===== config.mk =====
export PLATFORM = asap7
export DESIGN_NAME = seg_counter_mux
export DESIGN_NICKNAME = d
export VERILOG_FILES = /design/src/rtl/seg_counter_mux_pkg.sv /design/src/rtl/seg_counter_mux_debounce.sv /design/src/rtl/seg_counter_mux.sv
export SDC_FILE = /design/constraint.sdc
export NUM_CORES = 1
export LEC_CHECK = 0
export BUFFER_PORTS_ARGS = -buffer_cell BUFx3_ASAP7_75t_R
export CELL_PAD_IN_SITES_DETAIL_PLACEMENT = 1
export CELL_PAD_IN_SITES_GLOBAL_PLACEMENT = 1
export CORE_MARGIN = 1
export CORE_UTILIZATION = 52
export CORNER = WC
export DETAILED_ROUTE_END_ITERATION = 12
export PLACE_DENSITY = 0.84
export SLEW_MARGIN = 25
export SYNTH_ARGS = -nofsm -noshare
export SYNTH_HDL_FRONTEND = slang
export SYNTH_SLANG_ARGS = --single-unit

===== constraint.sdc =====
# times in ps, capacitances in fF
create_clock -name clk -period 1200 [get_ports clk]
set_input_delay 240 -clock clk [delete_from_list [all_inputs] [get_ports clk]]
set_output_delay 240 -clock clk [all_outputs]
set_load 2 [all_outputs]

===== src/rtl/seg_counter_mux_pkg.sv =====
// rtl/seg_counter_mux_pkg.sv - shared glyph constants and BCD-to-7-segment decoder
package seg_pkg;

    localparam int DIGIT_W = 4;

    // bit0..6 = a..g, bit7 = dp (always off)
    localparam logic [7:0] SEG_0     = 8'h3F;
    localparam logic [7:0] SEG_1     = 8'h06;
    localparam logic [7:0] SEG_2     = 8'h5B;
    localparam logic [7:0] SEG_3     = 8'h4F;
    localparam logic [7:0] SEG_4     = 8'h66;
    localparam logic [7:0] SEG_5     = 8'h6D;
    localparam logic [7:0] SEG_6     = 8'h7D;
    localparam logic [7:0] SEG_7     = 8'h07;
    localparam logic [7:0] SEG_8     = 8'h7F;
    localparam logic [7:0] SEG_9     = 8'h6F;
    localparam logic [7:0] SEG_BLANK = 8'h00;

    function automatic logic [7:0] bcd_to_seg(input logic [DIGIT_W-1:0] nibble);
        logic [7:0] glyph;
        case (nibble)
            4'd0:    glyph = SEG_0;
            4'd1:    glyph = SEG_1;
            4'd2:    glyph = SEG_2;
            4'd3:    glyph = SEG_3;
            4'd4:    glyph = SEG_4;
            4'd5:    glyph = SEG_5;
            4'd6:    glyph = SEG_6;
            4'd7:    glyph = SEG_7;
            4'd8:    glyph = SEG_8;
            4'd9:    glyph = SEG_9;
            default: glyph = SEG_BLANK;
        endcase
        return glyph;
    endfunction

endpackage


===== src/rtl/seg_counter_mux_debounce.sv =====
// rtl/seg_counter_mux_debounce.sv - 2-FF synchroniser, stable-sample debouncer and press pulse
module btn_debounce
#(
    parameter int DEBOUNCE_CYCLES = 16
) (
    input  logic clk,
    input  logic rst,
    input  logic btn_raw,
    output logic btn_level,
    output logic press_pulse
);

    localparam int CNT_W = $clog2(DEBOUNCE_CYCLES + 1);
    localparam logic [CNT_W-1:0] CNT_LAST = CNT_W'(DEBOUNCE_CYCLES - 1);

    logic             sync_1;
    logic             sync_2;
    logic [CNT_W-1:0] stable_cnt;

    // The edge that would take the counter to DEBOUNCE_CYCLES accepts the new level instead
    always_ff @(posedge clk or posedge rst) begin
        if (rst) begin
            sync_1      <= 1'b0;
            sync_2      <= 1'b0;
            stable_cnt  <= '0;
            btn_level   <= 1'b0;
            press_pulse <= 1'b0;
        end else begin
            sync_1      <= btn_raw;
            sync_2      <= sync_1;
            press_pulse <= 1'b0;
            if (sync_2 == btn_level) begin
                stable_cnt <= '0;
            end else if (stable_cnt == CNT_LAST) begin
                stable_cnt  <= '0;
                btn_level   <= sync_2;
                press_pulse <= sync_2;
            end else begin
                stable_cnt <= stable_cnt + CNT_W'(1);
            end
        end
    end

endmodule


===== src/rtl/seg_counter_mux.sv =====
// rtl/seg_counter_mux.sv - debounced BCD up/down counter on a multiplexed display (option: SEG_LEADING_ZERO_BLANK_EN)
module seg_counter_mux
    import seg_pkg::*;
#(
    parameter int NUM_DIGITS      = 4,
    parameter int DEBOUNCE_CYCLES = 16,
    parameter int SCAN_DIV        = 8
) (
    input  logic                          clk,
    input  logic                          rst,
    input  logic                          btn_inc,
    input  logic                          btn_dec,
    output logic [7:0]                    seg,
    output logic [NUM_DIGITS-1:0]         digit_sel,
    output logic [DIGIT_W*NUM_DIGITS-1:0] count_bcd,
    output logic                          wrap
);

    localparam int IDX_W = (NUM_DIGITS > 1) ? $clog2(NUM_DIGITS) : 1;
    localparam int PRE_W = (SCAN_DIV > 1) ? $clog2(SCAN_DIV) : 1;
    localparam logic [IDX_W-1:0] LAST_IDX = IDX_W'(NUM_DIGITS - 1);
    localparam logic [PRE_W-1:0] LAST_PRE = PRE_W'(SCAN_DIV - 1);

    logic inc_pulse;
    logic dec_pulse;

    btn_debounce #(.DEBOUNCE_CYCLES(DEBOUNCE_CYCLES)) u_inc_debounce (
        .clk         (clk),
        .rst         (rst),
        .btn_raw     (btn_inc),
        .btn_level   (),
        .press_pulse (inc_pulse)
    );

    btn_debounce #(.DEBOUNCE_CYCLES(DEBOUNCE_CYCLES)) u_dec_debounce (
        .clk         (clk),
        .rst         (rst),
        .btn_raw     (btn_dec),
        .btn_level   (),
        .press_pulse (dec_pulse)
    );

    logic                          inc_only;
    logic                          dec_only;
    logic                          ripple;
    logic                          roll;
    logic [DIGIT_W-1:0]            digit;
    logic [DIGIT_W*NUM_DIGITS-1:0] count_next;

    assign inc_only = inc_pulse & ~dec_pulse;
    assign dec_only = dec_pulse & ~inc_pulse;

    // ripple is the carry (inc) or borrow (dec) entering each digit; out of the top digit it is a wrap
    always_comb begin
        count_next = count_bcd;
        ripple     = 1'b1;
        digit      = '0;
        for (int k = 0; k < NUM_DIGITS; k++) begin
            digit = count_bcd[k*DIGIT_W +: DIGIT_W];
            if (ripple && inc_only) begin
                if (digit == 4'd9) begin
                    count_next[k*DIGIT_W +: DIGIT_W] = 4'd0;
                end else begin
                    count_next[k*DIGIT_W +: DIGIT_W] = digit + 4'd1;
                    ripple = 1'b0;
                end
            end else if (ripple && dec_only) begin
                if (digit == 4'd0) begin
                    count_next[k*DIGIT_W +: DIGIT_W] = 4'd9;
                end else begin
                    count_next[k*DIGIT_W +: DIGIT_W] = digit - 4'd1;
                    ripple = 1'b0;
                end
            end
        end
        roll = ripple & (inc_only | dec_only);
    end

    always_ff @(posedge clk or posedge rst) begin
        if (rst) begin
            count_bcd <= '0;
            wrap      <= 1'b0;
        end else begin
            count_bcd <= count_next;
            wrap      <= roll;
        end
    end

    logic [PRE_W-1:0]      prescale;
    logic [IDX_W-1:0]      scan_idx;
    logic [IDX_W-1:0]      scan_next;
    logic [DIGIT_W-1:0]    shown_digit;
    logic                  shown_blank;
    logic [NUM_DIGITS-1:0] sel_next;
    logic [7:0]            seg_next;

`ifdef SEG_LEADING_ZERO_BLANK_EN
    logic [NUM_DIGITS-1:0] lead_zero;

    // lead_zero[k]: digit k and every digit above it are zero
    always_comb begin : leading_zero_scan
        logic all_zero;
        all_zero  = 1'b1;
        lead_zero = '0;
        for (int k = NUM_DIGITS - 1; k >= 0; k--) begin
            all_zero     = all_zero & (count_bcd[k*DIGIT_W +: DIGIT_W] == 4'd0);
            lead_zero[k] = all_zero;
        end
    end
`endif

    // digit_sel and seg are both derived from scan_next so they update on the same edge
    always_comb begin
        scan_next = scan_idx;
        if (prescale == LAST_PRE) begin
            scan_next = (scan_idx == LAST_IDX) ? '0 : scan_idx + IDX_W'(1);
        end
        shown_digit = '0;
        shown_blank = 1'b0;
        sel_next    = '0;
        for (int k = 0; k < NUM_DIGITS; k++) begin
            if (scan_next == IDX_W'(k)) begin
                sel_next[k] = 1'b1;
                shown_digit = count_bcd[k*DIGIT_W +: DIGIT_W];
`ifdef SEG_LEADING_ZERO_BLANK_EN
                shown_blank = (k != 0) && lead_zero[k];
`endif
            end
        end
        seg_next = shown_blank ? SEG_BLANK : bcd_to_seg(shown_digit);
    end

    always_ff @(posedge clk or posedge rst) begin
        if (rst) begin
            prescale  <= '0;
            scan_idx  <= '0;
            digit_sel <= NUM_DIGITS'(1);
            seg       <= SEG_0;
        end else begin
            prescale  <= (prescale == LAST_PRE) ? '0 : prescale + PRE_W'(1);
            scan_idx  <= scan_next;
            digit_sel <= sel_next;
            seg       <= seg_next;
        end
    end

endmodule


==> results.toml, run 1 <==
[outcome]
status = "finished, final reports clean"

[timing]
min_period_over_period_pct = 49.7
finalHoldViolations = 0
tightest_slew_ps = 160
fin_crit_ps = 596
max_freq_mhz = 1680
max_slew_margin_pct = 49.9
fin_tns_setup_ps = 0
setup_viol = 0
rsz0062_at_grt = "false"
finalClockSkew_ps = 10.8
slew_violations = 0

[floorplan]
fp-row-count = 33
die_w_um = 11.1
initial_core_util_pct = 53.3
die_h_um = 11.1
dieArea_um2 = 123
num_io_pins = 33
core_area_um2 = 80.8

[drt]
first_iter_violations = 115
routed_via_density = 6.61
route.antenna.remaining_nets = 0
wl_per_cell_um = 1.71
vias = 2921
totalWireLength_um = 756
drc = 0
first_pass_iters = 4

[logic_synthesis]
yosys_warnings = 2
syn_area_um2 = 43.1
synth_compound_area_share_pct = 20.6
synth_comb_area_leader = "simple AND/OR/NAND/NOR gates"
yosys.area_share.adder_pct = 0
yosysSeqAreaShare_pct = 44.9
synthSimpleGateAreaFrac_pct = 21.5
synth_cells = 306
yosysUniqueCellTypes = 33
ys_seq_elements = 51
synth_xor_area_share_pct = 4.84
postSynthAreaPerCell_um2 = 0.141

[power_and_ir_drop]
p_leak_uw = 0.588
finalPower_uw = 49.3
powerDensity_mw_per_mm2 = 1000
peakVddDrop_mv = 0.364

[worst_setup_path]
rrSetupSlack_ps = 668
crit_type = "reg2out"
r2r_start = "prescale[0]$_DFF_PP0_"
timing.critical_path.buf_inv = 2
critPathArrivalTime_ps = 356
worstPathRequired_ps = 960
crit_chain = "INVx2 > BUFx3"
critPathLaunchType = "register"
ff2ff_path_depth = 7
worst_setup_path_end_kind = "primary output"
slowest_stage = "DFFASRHQNx1"
cpLargestDelayFamily = "flip-flops"
crit_fanout = 10
reg2reg_to = "seg[3]$_DFF_PP1_"
cpPeakStageDelay_ps = 163

[place]
place_congestion = 0.540
io_buffer_count = 31
post-place-cells = 434
dpl.hpwl_um = 580
place_area_um2 = 48.4

[cts]
clk_pin_slew_ps = 73
clockBufferDepth = 2
cts_tree = "done"
cts.repair.resized = 0
clk_latency_ps = 88
cts_max_level = 2
numCtsBuffers = 5
cts_root_buffer = "BUFx2"
clock-sinks = 51
cts_hold_buffers = 0
postCtsSetupRepairBufs = 0

[grt]
grt_pass1_wl_um = 1280
track_usage_pct = 7.76
grt_max_degree = 36
grt_pass1_vias = 2828
grt-ovfl-total = 0

[cells_and_area]
final_nets = 379
final_area_um2 = 49.2
syn2layout_area_growth_pct = 14.2
diodes = 0
final_cell_count_no_fill = 442
fin_util_pct = 60.8
final_cell_mix = "DFFASRHQNx1 (51), TIEHIx1 (51), INVx1 (39)"
layout-drive-gt1-share_pct = 27.1

[min_path]
hold_depth = 1
hold_class = "reg2reg"
hold_start = "u_inc_debounce.sync_1$_DFF_PP0_"
whs_endpoint = "u_inc_debounce.sync_2$_DFF_PP0_"

[job]
maxCapViolations = 0
[report_power, final]
group | switching (uW) | total, uW | internal (uW)
Sequential | 0.545 | 26.1 | 25.4
Combinational | 2.15 | 3.71 | 1.09
Clock | 12.6 | 19.5 | 6.93
[worst register-to-register path, delay by kind of cell, from the launching register on]
family | cells | stage delay [ps]
AO/OA/AOI/OAI | 5 | 291
flip-flops | 1 | 130
AND/OR/NAND/NOR | 2 | 84
[state kept, by name, summed over array words and instances, names as in the netlist]
| register | count |
|---|---|
| count_bcd | 16 |
| digit_sel | 4 |
| prescale | 3 |
| scan_idx | 2 |
| seg | 7 |
| u_dec_debounce.btn_level | 1 |
| u_dec_debounce.press_pulse | 1 |
| u_dec_debounce.stable_cnt | 5 |
| u_dec_debounce.sync_1 | 1 |
| u_dec_debounce.sync_2 | 1 |
| u_inc_debounce.btn_level | 1 |
| u_inc_debounce.press_pulse | 1 |
| u_inc_debounce.stable_cnt | 5 |
| u_inc_debounce.sync_1 | 1 |
| u_inc_debounce.sync_2 | 1 |
| wrap | 1 |
[cell usage after synthesis (all sizes together)]
cell / instances / area share (%)
AO32: 7 / 1.9
AND2: 16 / 3.2
OR3: 8 / 1.6
OA31: 2 / 1.0
OA211: 5 / 1.4
AOI22: 1 / 0.34
NOR2: 20 / 4.1
AND4: 17 / 4.1
TIELO: 1 / 0.10
AO211: 2 / 1.1
AND3: 18 / 3.7
AO22: 2 / 0.61
OA21: 15 / 3.6
NAND2: 18 / 3.7
XOR2: 5 / 1.9
AOI211: 1 / 0.41
OR2: 3 / 0.61
OAI21: 4 / 1.1
XNOR2: 8 / 3.0
AND5: 2 / 0.54
AOI21: 7 / 1.9
AO221: 9 / 3.0
BUF: 20 / 3.7
TIEHI: 1 / 0.10
AO21: 21 / 4.3
DFFASRHQN: 51 / 45
INV: 42 / 4.3
[metal layers]
metal / track usage (%) / wire, um / up-vias
M1: - / - / 1126
M2: 16.8 / 280 / 1641
M3: 16.5 / 393 / 130
M4: 2.23 / 59 / 24
M5: 2.25 / 23 / 0
M6: 0 / 0 / 0
M7: 0 / 0 / -
[stage by stage]
stage	setup WS (ps)	hold slack [ps]
2_1_floorplan	630	67.2
3_3_place_gp	693	68.5
3_5_place_dp	685	70.7
4_1_cts	604	68.1
5_1_grt	587	69.4
6_report	604	67.4
[worst max path at each step]
stage                                    from                      to  cells after the start  slack [ps]
floorplan                                 rst  digit_sel[0]$_DFF_PP1_                      1         630
global placement        prescale[2]$_DFF_PP0_        seg[3]$_DFF_PP1_                      7         693
CTS                  count_bcd[8]$_DFFE_PP0P_            count_bcd[8]                      2         604
finish               count_bcd[8]$_DFFE_PP0P_            count_bcd[8]                      2         604
global route        count_bcd[12]$_DFFE_PP0P_           count_bcd[12]                      2         587
detailed placement      prescale[0]$_DFF_PP0_        seg[3]$_DFF_PP1_                      7         685
[cell type report]
type | count | area [um2]
multi-input cells | 191 | 20.2
well taps | 66 | 1.92
repair buffers | 32 | 2.80
clock inverters | 2 | 0.175
tie cells | 52 | 2.27
clock buffers | 6 | 0.569
fillers | 614 | 31.7
flip-flops and latches | 51 | 19.3
inverters | 42 | 1.88
[cells by family after synthesis]
kind of cell,Yosys count
other,2
xor gates and xnor gates,13
DFF,51
buffers and inverters,62
and+or+nand+nor,102
AOI/OAI and AO/OA,76
No activity file was read; power rests on OpenSTA's default activity.
==> inputs of run 2 (changes only) <==
Settings changed: CORE_UTILIZATION 52 to 48, PLACE_DENSITY 0.84 to 0.79.
Clock period 1200 ps to 556 ps, I/O delays scaled along.
==> run 2 against run 1 <==
  * Non-clock buffer count increased by 10
  * Critical endpoint is now seg[3]$_DFF_PP1_
  * Sequential share of layout area decreased by 0.65 points
  * First-iteration DRC count decreased by 23%
  * Flip-flop and latch count unchanged
  * Die area increased by 6.8%
  * Global-route usage decreased by 0.74 points
  * Design area increased by 1.7%
  * Hold slack got worse by 56 ps
  * Worst setup slack got worse by 550 ps
==> results.toml, run 2 (synthesized netlist as in run 1, its figures left out) <==
[outcome]
status = "finished, final reports clean"

[drt]
first_pass_iters = 5
route.antenna.remaining_nets = 0
dr_wl_m4_um = 50
vias = 2917
totalWireLength_um = 744
drc = 0
wl_m2_um = 298
routed_via_density = 6.43
wl_per_cell_um = 1.64
wl_m3_um = 381
first_iter_violations = 88

[timing]
min_period_over_period_pct = 90.8
fin_crit_ps = 505
setup_slack_ps = 51.2
tightest_slew_ps = 191
setup_viol = 0
max_slew_margin_pct = 40.4
finalClockSkew_ps = 9.25
rsz0062_at_grt = "false"
fin_tns_setup_ps = 0
slew_violations = 0
finalHoldViolations = 0
max_freq_mhz = 1980

[place]
dp_slack_ps = 61.8
dpl.hpwl_um = 571
place_area_um2 = 49.2
place_congestion = 0.530
io_buffer_count = 31

[min_path]
hold_class = "in2reg"

[cts]
clockBufferDepth = 2
cts_root_buffer = "BUFx2"
cts_max_level = 2
cts.repair.resized = 0
clk_pin_slew_ps = 66
cts_tree = "done"
postCtsSetupRepairBufs = 0
numCtsBuffers = 5
cts_hold_buffers = 0
clock-sinks = 51
clk_latency_ps = 84

[cells_and_area]
final_cell_mix = "DFFASRHQNx1 (51), TIEHIx1 (51), INVx1 (39)"
diodes = 0
multi_input_area_um2 = 20.2
layout-drive-gt1-share_pct = 29.0
seq_area_um2 = 19.3
largest_register = "count_bcd"
final_nets = 389
n_fill_cell = 641
final_area_um2 = 50.0
largest_reg_flops = 16
syn2layout_area_growth_pct = 16.1
reg.largest.list = "count_bcd: 16 flops, seg: 7 flops"

[power_and_ir_drop]
seqPwrFrac_pct = 52.5
clock_power_share_pct = 40.4
p_leak_uw = 0.604
p_int_uw = 75.3
peakVddDrop_mv = 1.13
comb_power_share_pct = 7.0
powerDensity_mw_per_mm2 = 2140
p_sw_share_pct = 29.0
p_switching_uw = 31.0

[worst_setup_path]
crit_fanout = 9
cpPeakStageDelay_ps = 120
slowest_stage = "DFFASRHQNx1"
worst_setup_path_end_kind = "register"
critPathLaunchType = "register"
worstPathRequired_ps = 615
cpLargestDelayFamily = "compound AO/OA/AOI/OAI gates"
critPathArrivalTime_ps = 564
critPathMostFrequentCell = "AOI21x1"
crit_type = "reg2reg"
crit_chain = "OA31x2 > AOI21x1 > OA211x2 > AOI21x1 > OR3x1 > OA21x2 > AND3x2"
timing.critical_path.buf_inv = 0

[grt]
track_usage_pct = 7.02
grt_pass1_vias = 2769
grt_pass1_wl_um = 1260
grt_max_degree = 28
grt-ovfl-total = 0

[floorplan]
initial_core_util_pct = 49.9
die_w_um = 11.5
die_h_um = 11.5
fp-row-count = 34
num_io_pins = 33
dieArea_um2 = 132
core_area_um2 = 86.3

[job]
maxCapViolations = 0
==> run 2: cell types whose count changed in the layout (fill, tap and decap cells not counted), sizes merged <==
| cell | delta |
|---|---|
| BUF | +12 |
| INV | -2 |
==> run 2: final cells by class <==
cell class	count	share of cell area, %
Multi-Input combinational cell	191	40.4
Sequential cell	51	38.7
Timing Repair Buffer	42	7.06
Tie cell	52	4.55
Tap cell	68	3.97
Inverter	42	3.76
Clock buffer	8	1.57
==> run 2: metrics by stage <==
step / total power [uW] / util (%) / hold WS [ps] / std cells
floorplan: 64.2 / - / 67.2 / 356
global placement: 65.3 / 57.0 / 68.5 / 446
detailed placement: 65.4 / 57.0 / 70.3 / 446
CTS: 108 / 58.0 / 8.45 / 454
global route: 111 / 58.0 / 2.21 / 454
finish: 107 / 58.0 / 11.4 / 454
==> run 2: metal layers <==
| metal | GRT usage, % | share of wire, % | vias to the layer above |
|---|---|---|---|
| M1 | - | - | 1146 |
| M2 | 16.5 | 40 | 1624 |
| M3 | 14.5 | 51 | 127 |
| M4 | 1.53 | 6.7 | 20 |
| M5 | 1.62 | 1.9 | 0 |
| M6 | 0 | 0 | 0 |
| M7 | 0 | 0 | - |
==> run 2: final timing paths <==
| check | startpoint | to | cells past startpoint | slack, ps |
|---|---|---|---|---|
| setup / recovery | prescale[0]$_DFF_PP0_ | seg[3]$_DFF_PP1_ | 7 | 51 |
| hold / removal | btn_inc | u_inc_debounce.sync_1$_DFF_PP0_ | 1 | 11 |
| setup reg to reg | prescale[0]$_DFF_PP0_ | seg[3]$_DFF_PP1_ | 7 | 51 |
| hold reg to reg | u_inc_debounce.sync_1$_DFF_PP0_ | u_inc_debounce.sync_2$_DFF_PP0_ | 1 | 67 |
| max in group asynchronous | rst | count_bcd[0]$_DFFE_PP0P_ | 3 | 345 |
| min in group asynchronous | rst | u_inc_debounce.sync_2$_DFF_PP0_ | 2 | 54 |
==> run 2: power by group through the flow <==
stage / registers (uW) / logic [uW] / clock network [uW]
5_1_grt: 56.3 / 8.07 / 46.2
3_5_place_dp: 58.0 / 7.48 / 0
4_1_cts: 56.2 / 7.46 / 44.1
6_report: 56.1 / 7.52 / 43.2
2_1_floorplan: 57.8 / 6.43 / 0
3_3_place_gp: 57.9 / 7.39 / 0
